### config.mk
export PLATFORM = asap7
export DESIGN_NAME = exe_stage_mc
export DESIGN_NICKNAME = d
export VERILOG_FILES = /design/src/rtl/exe_stage_mc.sv
export SDC_FILE = /design/constraint.sdc
export NUM_CORES = 2
export LEC_CHECK = 0
export BUFFER_PORTS_ARGS = -buffer_cell BUFx2_ASAP7_75t_R
export CORE_ASPECT_RATIO = 0.9
export CORE_MARGIN = 1
export CORE_UTILIZATION = 58
export CORNER = BC
export CTS_CLUSTER_SIZE = 14
export DETAILED_ROUTE_END_ITERATION = 12
export PLACE_DENSITY_LB_ADDON = 0.25
export SLEW_MARGIN = 0
export SYNTH_ARGS = -nofsm -noshare
export SYNTH_HDL_FRONTEND = slang
export SYNTH_SLANG_ARGS = --single-unit
export TNS_END_PERCENT = 5
### constraint.sdc
# times in ps, capacitances in fF
create_clock -name clk -period 930 [get_ports clk]
set_input_delay 186 -clock clk [delete_from_list [all_inputs] [get_ports clk]]
set_output_delay 186 -clock clk [all_outputs]
set_load 10 [all_outputs]
### src/rtl/exe_stage_mc.sv
`default_nettype none
// ============================================================================
// exe_stage_mc : ARM execute stage with built-in EXE/MEM register, N-source
//                forwarding and an iterative radix-2^MUL_BITS multiplier.
// Rev 1.0
// ============================================================================
module exe_stage_mc #(
   parameter int NUM_FWD_SRC = 2,
   parameter int MUL_BITS    = 1,
   localparam int FWD_SEL_W  = $clog2(NUM_FWD_SRC + 1)
) (
   input  logic                      clk,
   input  logic                      rst,
   input  logic                      stall_in,
   input  logic                      flush,
   input  logic                      valid_in,
   input  logic                      wb_en_in,
   input  logic                      mem_r_en_in,
   input  logic                      mem_w_en_in,
   input  logic                      status_w_en_in,
   input  logic                      branch_taken_in,
   input  logic                      immd,
   input  logic [3:0]                exe_cmd,
   input  logic [31:0]               pc_in,
   input  logic [31:0]               val_Rn,
   input  logic [31:0]               val_Rm,
   input  logic [3:0]                dest_in,
   input  logic [23:0]               signed_immd_24,
   input  logic [11:0]               shift_operand,
   input  logic [3:0]                status_reg_in,
   input  logic [FWD_SEL_W-1:0]      fwd_sel_src1,
   input  logic [FWD_SEL_W-1:0]      fwd_sel_src2,
   input  logic [32*NUM_FWD_SRC-1:0] fwd_values,
   output logic                      busy,
   output logic                      valid_out,
   output logic                      wb_en_out,
   output logic                      mem_r_en_out,
   output logic                      mem_w_en_out,
   output logic                      status_w_en_out,
   output logic                      branch_taken_out,
   output logic [3:0]                dest_out,
   output logic [31:0]               alu_res,
   output logic [31:0]               val_Rm_out,
   output logic [31:0]               branch_address,
   output logic [3:0]                status_out
);
   localparam int STEPS = 32 / MUL_BITS;
   localparam int CNT_W = $clog2(STEPS);

   localparam logic [3:0] CMD_MOV = 4'b0001;
   localparam logic [3:0] CMD_MVN = 4'b1001;
   localparam logic [3:0] CMD_ADD = 4'b0010;
   localparam logic [3:0] CMD_ADC = 4'b0011;
   localparam logic [3:0] CMD_SUB = 4'b0100;
   localparam logic [3:0] CMD_SBC = 4'b0101;
   localparam logic [3:0] CMD_AND = 4'b0110;
   localparam logic [3:0] CMD_ORR = 4'b0111;
   localparam logic [3:0] CMD_EOR = 4'b1000;
   localparam logic [3:0] CMD_MUL = 4'b1010;

   typedef enum logic [0:0] {IDLE = 1'b0, MUL_RUN = 1'b1} state_t;

   state_t           state;
   logic [CNT_W-1:0] cnt;
   logic [31:0]      acc;
   logic [31:0]      mul_rn;
   logic [31:0]      mul_rm;
   logic [3:0]       mul_dest;
   logic             mul_wb;
   logic             mul_sw;

   logic [31:0]         src1;
   logic [31:0]         src2;
   logic [31:0]         val2;
   logic [31:0]         alu_out;
   logic [31:0]         br_addr;
   logic [32:0]         sum;
   logic                c_f;
   logic                v_f;
   logic [4:0]          shamt;
   logic [MUL_BITS-1:0] digit;
   logic [31:0]         partial;
   logic [31:0]         acc_next;
   logic                is_mul;
   logic                last;
   logic                unused_nz;

   function automatic logic [31:0] ror32(input logic [31:0] x, input logic [4:0] r);
      return (x >> r) | (x << (6'd32 - {1'b0, r}));
   endfunction

   assign is_mul    = (exe_cmd == CMD_MUL);
   assign last      = (cnt == CNT_W'(STEPS - 1));
   assign br_addr   = pc_in + {{6{signed_immd_24[23]}}, signed_immd_24, 2'b00};
   assign unused_nz = ^status_reg_in[3:2];

   // Out-of-range selects fall back to the register-file operand.
   always_comb begin
      src1 = val_Rn;
      src2 = val_Rm;
      for (int k = 1; k <= NUM_FWD_SRC; k++) begin
         if (int'(fwd_sel_src1) == k) src1 = fwd_values[32*(k-1) +: 32];
         if (int'(fwd_sel_src2) == k) src2 = fwd_values[32*(k-1) +: 32];
      end
   end

   always_comb begin
      val2 = src2;
      if (mem_r_en_in || mem_w_en_in) begin
         val2 = {20'b0, shift_operand};
      end else if (immd) begin
         val2 = ror32({24'b0, shift_operand[7:0]}, {shift_operand[11:8], 1'b0});
      end else begin
         case (shift_operand[6:5])
            2'b00:   val2 = src2 << shift_operand[11:7];
            2'b01:   val2 = src2 >> shift_operand[11:7];
            2'b10:   val2 = 32'($signed(src2) >>> shift_operand[11:7]);
            default: val2 = ror32(src2, shift_operand[11:7]);
         endcase
      end
   end

   // Subtraction is a + ~b + 1, so carry-out is already NOT borrow.
   always_comb begin
      sum     = '0;
      alu_out = '0;
      c_f     = status_reg_in[1];
      v_f     = status_reg_in[0];
      case (exe_cmd)
         CMD_MOV: alu_out = val2;
         CMD_MVN: alu_out = ~val2;
         CMD_AND: alu_out = src1 & val2;
         CMD_ORR: alu_out = src1 | val2;
         CMD_EOR: alu_out = src1 ^ val2;
         CMD_ADD, CMD_ADC: begin
            sum     = {1'b0, src1} + {1'b0, val2}
                    + ((exe_cmd == CMD_ADC) ? 33'(status_reg_in[1]) : 33'd0);
            alu_out = sum[31:0];
            c_f     = sum[32];
            v_f     = (src1[31] == val2[31]) && (sum[31] != src1[31]);
         end
         CMD_SUB, CMD_SBC: begin
            sum     = {1'b0, src1} + {1'b0, ~val2}
                    + ((exe_cmd == CMD_SUB) ? 33'd1 : 33'(status_reg_in[1]));
            alu_out = sum[31:0];
            c_f     = sum[32];
            v_f     = (src1[31] != val2[31]) && (sum[31] != src1[31]);
         end
         default: alu_out = '0;
      endcase
   end

   always_comb begin
      shamt    = 5'(int'(cnt) * MUL_BITS);
      digit    = MUL_BITS'(mul_rm >> shamt);
      partial  = (mul_rn * 32'(digit)) << shamt;
      acc_next = acc + partial;
   end

   assign busy = rst && !flush &&
                 (((state == IDLE) && valid_in && is_mul) || ((state == MUL_RUN) && !last));

   always_ff @(posedge clk) begin
      if (!rst) begin
         state            <= IDLE;
         cnt              <= '0;
         acc              <= '0;
         mul_rn           <= '0;
         mul_rm           <= '0;
         mul_dest         <= '0;
         mul_wb           <= 1'b0;
         mul_sw           <= 1'b0;
         valid_out        <= 1'b0;
         wb_en_out        <= 1'b0;
         mem_r_en_out     <= 1'b0;
         mem_w_en_out     <= 1'b0;
         status_w_en_out  <= 1'b0;
         branch_taken_out <= 1'b0;
         dest_out         <= '0;
         alu_res          <= '0;
         val_Rm_out       <= '0;
         branch_address   <= '0;
         status_out       <= '0;
      end else if (flush) begin
         state            <= IDLE;
         cnt              <= '0;
         acc              <= '0;
         valid_out        <= 1'b0;
         wb_en_out        <= 1'b0;
         mem_r_en_out     <= 1'b0;
         mem_w_en_out     <= 1'b0;
         status_w_en_out  <= 1'b0;
         branch_taken_out <= 1'b0;
      end else if (!stall_in) begin
         case (state)
            IDLE: begin
               if (valid_in && is_mul) begin
                  state            <= MUL_RUN;
                  cnt              <= '0;
                  acc              <= '0;
                  mul_rn           <= src1;
                  mul_rm           <= src2;
                  mul_dest         <= dest_in;
                  mul_wb           <= wb_en_in;
                  mul_sw           <= status_w_en_in;
                  valid_out        <= 1'b0;
                  wb_en_out        <= 1'b0;
                  mem_r_en_out     <= 1'b0;
                  mem_w_en_out     <= 1'b0;
                  status_w_en_out  <= 1'b0;
                  branch_taken_out <= 1'b0;
               end else begin
                  valid_out        <= valid_in;
                  wb_en_out        <= valid_in && wb_en_in;
                  mem_r_en_out     <= valid_in && mem_r_en_in;
                  mem_w_en_out     <= valid_in && mem_w_en_in;
                  status_w_en_out  <= valid_in && status_w_en_in;
                  branch_taken_out <= valid_in && branch_taken_in;
                  dest_out         <= dest_in;
                  alu_res          <= alu_out;
                  val_Rm_out       <= src2;
                  branch_address   <= br_addr;
                  status_out       <= {alu_out[31], (alu_out == 32'd0), c_f, v_f};
               end
            end
            MUL_RUN: begin
               acc <= acc_next;
               if (last) begin
                  state            <= IDLE;
                  cnt              <= '0;
                  valid_out        <= 1'b1;
                  wb_en_out        <= mul_wb;
                  mem_r_en_out     <= 1'b0;
                  mem_w_en_out     <= 1'b0;
                  status_w_en_out  <= mul_sw;
                  branch_taken_out <= 1'b0;
                  dest_out         <= mul_dest;
                  alu_res          <= acc_next;
                  val_Rm_out       <= mul_rm;
                  branch_address   <= '0;
                  status_out       <= {acc_next[31], (acc_next == 32'd0), status_reg_in[1:0]};
               end else begin
                  cnt              <= cnt + CNT_W'(1);
                  valid_out        <= 1'b0;
                  wb_en_out        <= 1'b0;
                  mem_r_en_out     <= 1'b0;
                  mem_w_en_out     <= 1'b0;
                  status_w_en_out  <= 1'b0;
                  branch_taken_out <= 1'b0;
               end
            end
            default: state <= IDLE;
         endcase
      end
   end

endmodule
`default_nettype wire

==> impl_metrics.toml <==
[sta]
worst_pin_slew_ps = 240.6
setup_violations = 0
min_period_ps = 840.7
hold_violations = 0
rsz0062_at_grt = "false"
fin_crit_sh_pct = 90.40
slew-limit-headroom_pct = 24.83
skew_ps = 6.330
fmax_ghz = 1.189
final_max_slew_viol_count = 0
worst_slack_ps = 89.27
setup_tns_ps = 0

[routing]
vias = 51940
drt_iter0_markers = 2021
viasPerCell = 10.13
drc_errors = 0
drt-pass1-iter-count = 5
routedWlPerCell_um = 3.788
drt.antenna.violating_nets = 0
wl_mm = 19.42

[synth]
synth_compound_area_share_pct = 40.55
synth_comb_area_leader = "compound AO/OA/AOI/OAI gates"
seq_area_frac_synth_pct = 11.81
ys_ff_latch = 217
netlist-cell-type-count = 57
ys.flop_type = "DFFHQNx1"
synth_area_per_cell_um2 = 0.1111
synthCells = 4822
syn-num-nets = 5056
synth_area_um2 = 535.7
async_flop_share_pct = 0
synthAdderAreaFrac_pct = 2.477
synthSimpleGateAreaFrac_pct = 30.77
synthXorXnorAreaFrac_pct = 5.378
yosysWarnings = 1

[global_routing]
gr-total-overflow = 0
grt.m2_usage_pct = 45.47
grt_usage_pct = 20.83
grt_pass1_vias = 42470
grt_max_degree = 116
gr-usage-m3_pct = 36.98
grt_pass1_wl_mm = 26.84
grt-busiest-layer = "M2"
use_m4_pct = 13.03

[power]
p_leak_nw = 377.2
max-vdd-ir-drop_mv = 2.358
p_per_area_nw_per_um2 = 2840
power_mw = 1.561

[cells_and_area]
multi_input_area_um2 = 424.2
layoutNonFillerInstCount = 5128
nFillCells = 5329
syn_to_final_growth_pct = 2.569
antennaDiodeCount = 0
regArea_um2 = 63.31
layout-drive-gt1-share_pct = 40.27
final_nets = 5095

[setup_path]
startpoint = "fwd_sel_src2[1]"
crit_path_start_kind = "input port"
r2r-start = "cnt[0]$_SDFFE_PP0P_"
worstPathRequired_ps = 986
crit_fanout = 35
worstPathArrival_ps = 896
path_class = "input port to register"
critPathCaptureType = "register"

[floorplanning]
ios = 334
dieWidth_um = 34.03
start_util_pct = 58.55
dieArea_um2 = 1049
row_count = 106
fp.coreArea_um2 = 914.9
fp.dieH_um = 30.83

[worst_hold_path]
min-delay-start = "dest_out[3]$_SDFFE_PN0P_"
min_path_type = "register to register"

[run_status]
status = "finished clean"

[clock_network]
cts_resized = 0
cts_root_buf = "BUFx8"
clk_pin_slew_ps = 10
postCtsSetupBuffers = 0
ctsHoldBuffers = 0
htreeDepth = 1
clock_sinks = 217
cts_tree = "done"
cts_buffer_depth = 3
cts_buffers = 19
clk_latency_ps = 68

[place]
dp_slack_ps = 45.44
io_buffers = 331
dp_hpwl_mm = 15.44
place_inst = 5106
gp_congestion = 0.7865

[job]
cap_violations = 0
power breakdown:
group / internal (mW) / total, mW / switching [mW]
clock network: 0.175 / 0.312 / 0.137
logic: 0.364 / 0.870 / 0.506
registers: 0.371 / 0.378 / 0.00711
total: 0.910 / 1.56 / 0.650
final cells by class:
type | instances | share of cell area [%]
repair buffers | 421 | 5.912
clock buffers | 21 | 1.056
multi-input cells | 3844 | 77.21
inverters | 358 | 2.871
flip-flops and latches | 217 | 11.52
clock inverters | 1 | 0.02123
well taps | 266 | 1.412
metrics by stage:
step / area [um2] / hold WS [ps] / util (%)
6_report: 549.4 / 40.70 / 60.05
5_1_grt: 549.4 / 42.03 / 60.05
4_1_cts: 549.4 / 40.84 / 60.05
3_5_place_dp: 543.5 / 40.06 / 59.41
3_3_place_gp: 543.5 / 40.21 / 59.41
2_1_floorplan: 535.7 / 39.04 / -
state kept, by name, summed over array words and instances (netlist names), 3 cells and up:
name and flops:
acc 32, mul_dest 4, mul_rn 32, mul_rm 32, cnt 5, val_Rm_out 32
branch_address 32, alu_res 32, status_out 3, dest_out 4
cell usage after synthesis (142+ instances only):
cell type	n	area, um2
AO21x1	438	38.32
NAND2x1	421	36.83
OA211x2	392	45.72
INVx1	354	15.48
BUFx2	325	23.69
AND2x2	310	27.12
OR3x1	275	24.06
AND3x1	239	20.91
DFFHQNx1	217	63.28
OA21x2	197	20.11
NOR2x1	169	14.78
XNOR2x2	148	23.74
OR2x2	142	12.42
cell usage in the layout (no fill, tap or decap), drive strengths merged, types with 80 or more instances in the layout:
cell type and n:
AOI21 108, AOI211 80, AND2 311, OA211 392, OA21 197, OR3 287, BUF 442, AO21 442
NAND2 422, NOR2 170, XNOR2 155, AND3 242, OAI21 90, OR2 142, DFFHQN 217, MAJ 84
INV 359
kinds of logic (layout without fill, tap and decap cells):
family,Yosys count,after routing
fa+ha+maj,95,95
flops,217,217
simple gates,1795,1795
compound gates,1775,1775
buf+inv,761,801
xor+xnor,179,179
final timing paths:
| kind | endpoint | slack [ps] | cells after the start |
|---|---|---|---|
| setup / recovery | status_out[2]$_SDFFE_PN0P_ | 89 | 28 |
| hold / removal | dest_out[3]$_SDFFE_PN0P_ | 41 | 1 |
| hold reg to reg | dest_out[3]$_SDFFE_PN0P_ | 41 | 1 |
| setup reg to reg | status_out[2]$_SDFFE_PN0P_ | 198 | 19 |
routing by layer:
metal	share of wire (%)	wire, um
M7	0.031	6
M6	1.0	194
M3	42	8135
M4	23	4375
M2	29	5570
M5	5.9	1141
critical path: stages:
cell and delay, ps:
BUFx2 27, INVx3 29, OA211x2 60, OR3x1 42, AO32x1 34, OR2x2 20, AO21x1 15, OA211x2 26
OA211x2 25, OAI22x1 18, FAx1 26, INVx1 18, FAx1 26, AND2x2 25, OA21x2 17, AO21x1 16
AOI211x1 12, MAJx2 23, AOI22x1 14, OA211x2 34, OA211x2 34, OA21x2 22, AOI21x1 8, AO22x1 24
AND5x1 34, AND4x1 23, AND3x1 17, AO21x2 14
Power figures use the tool's default switching activity.
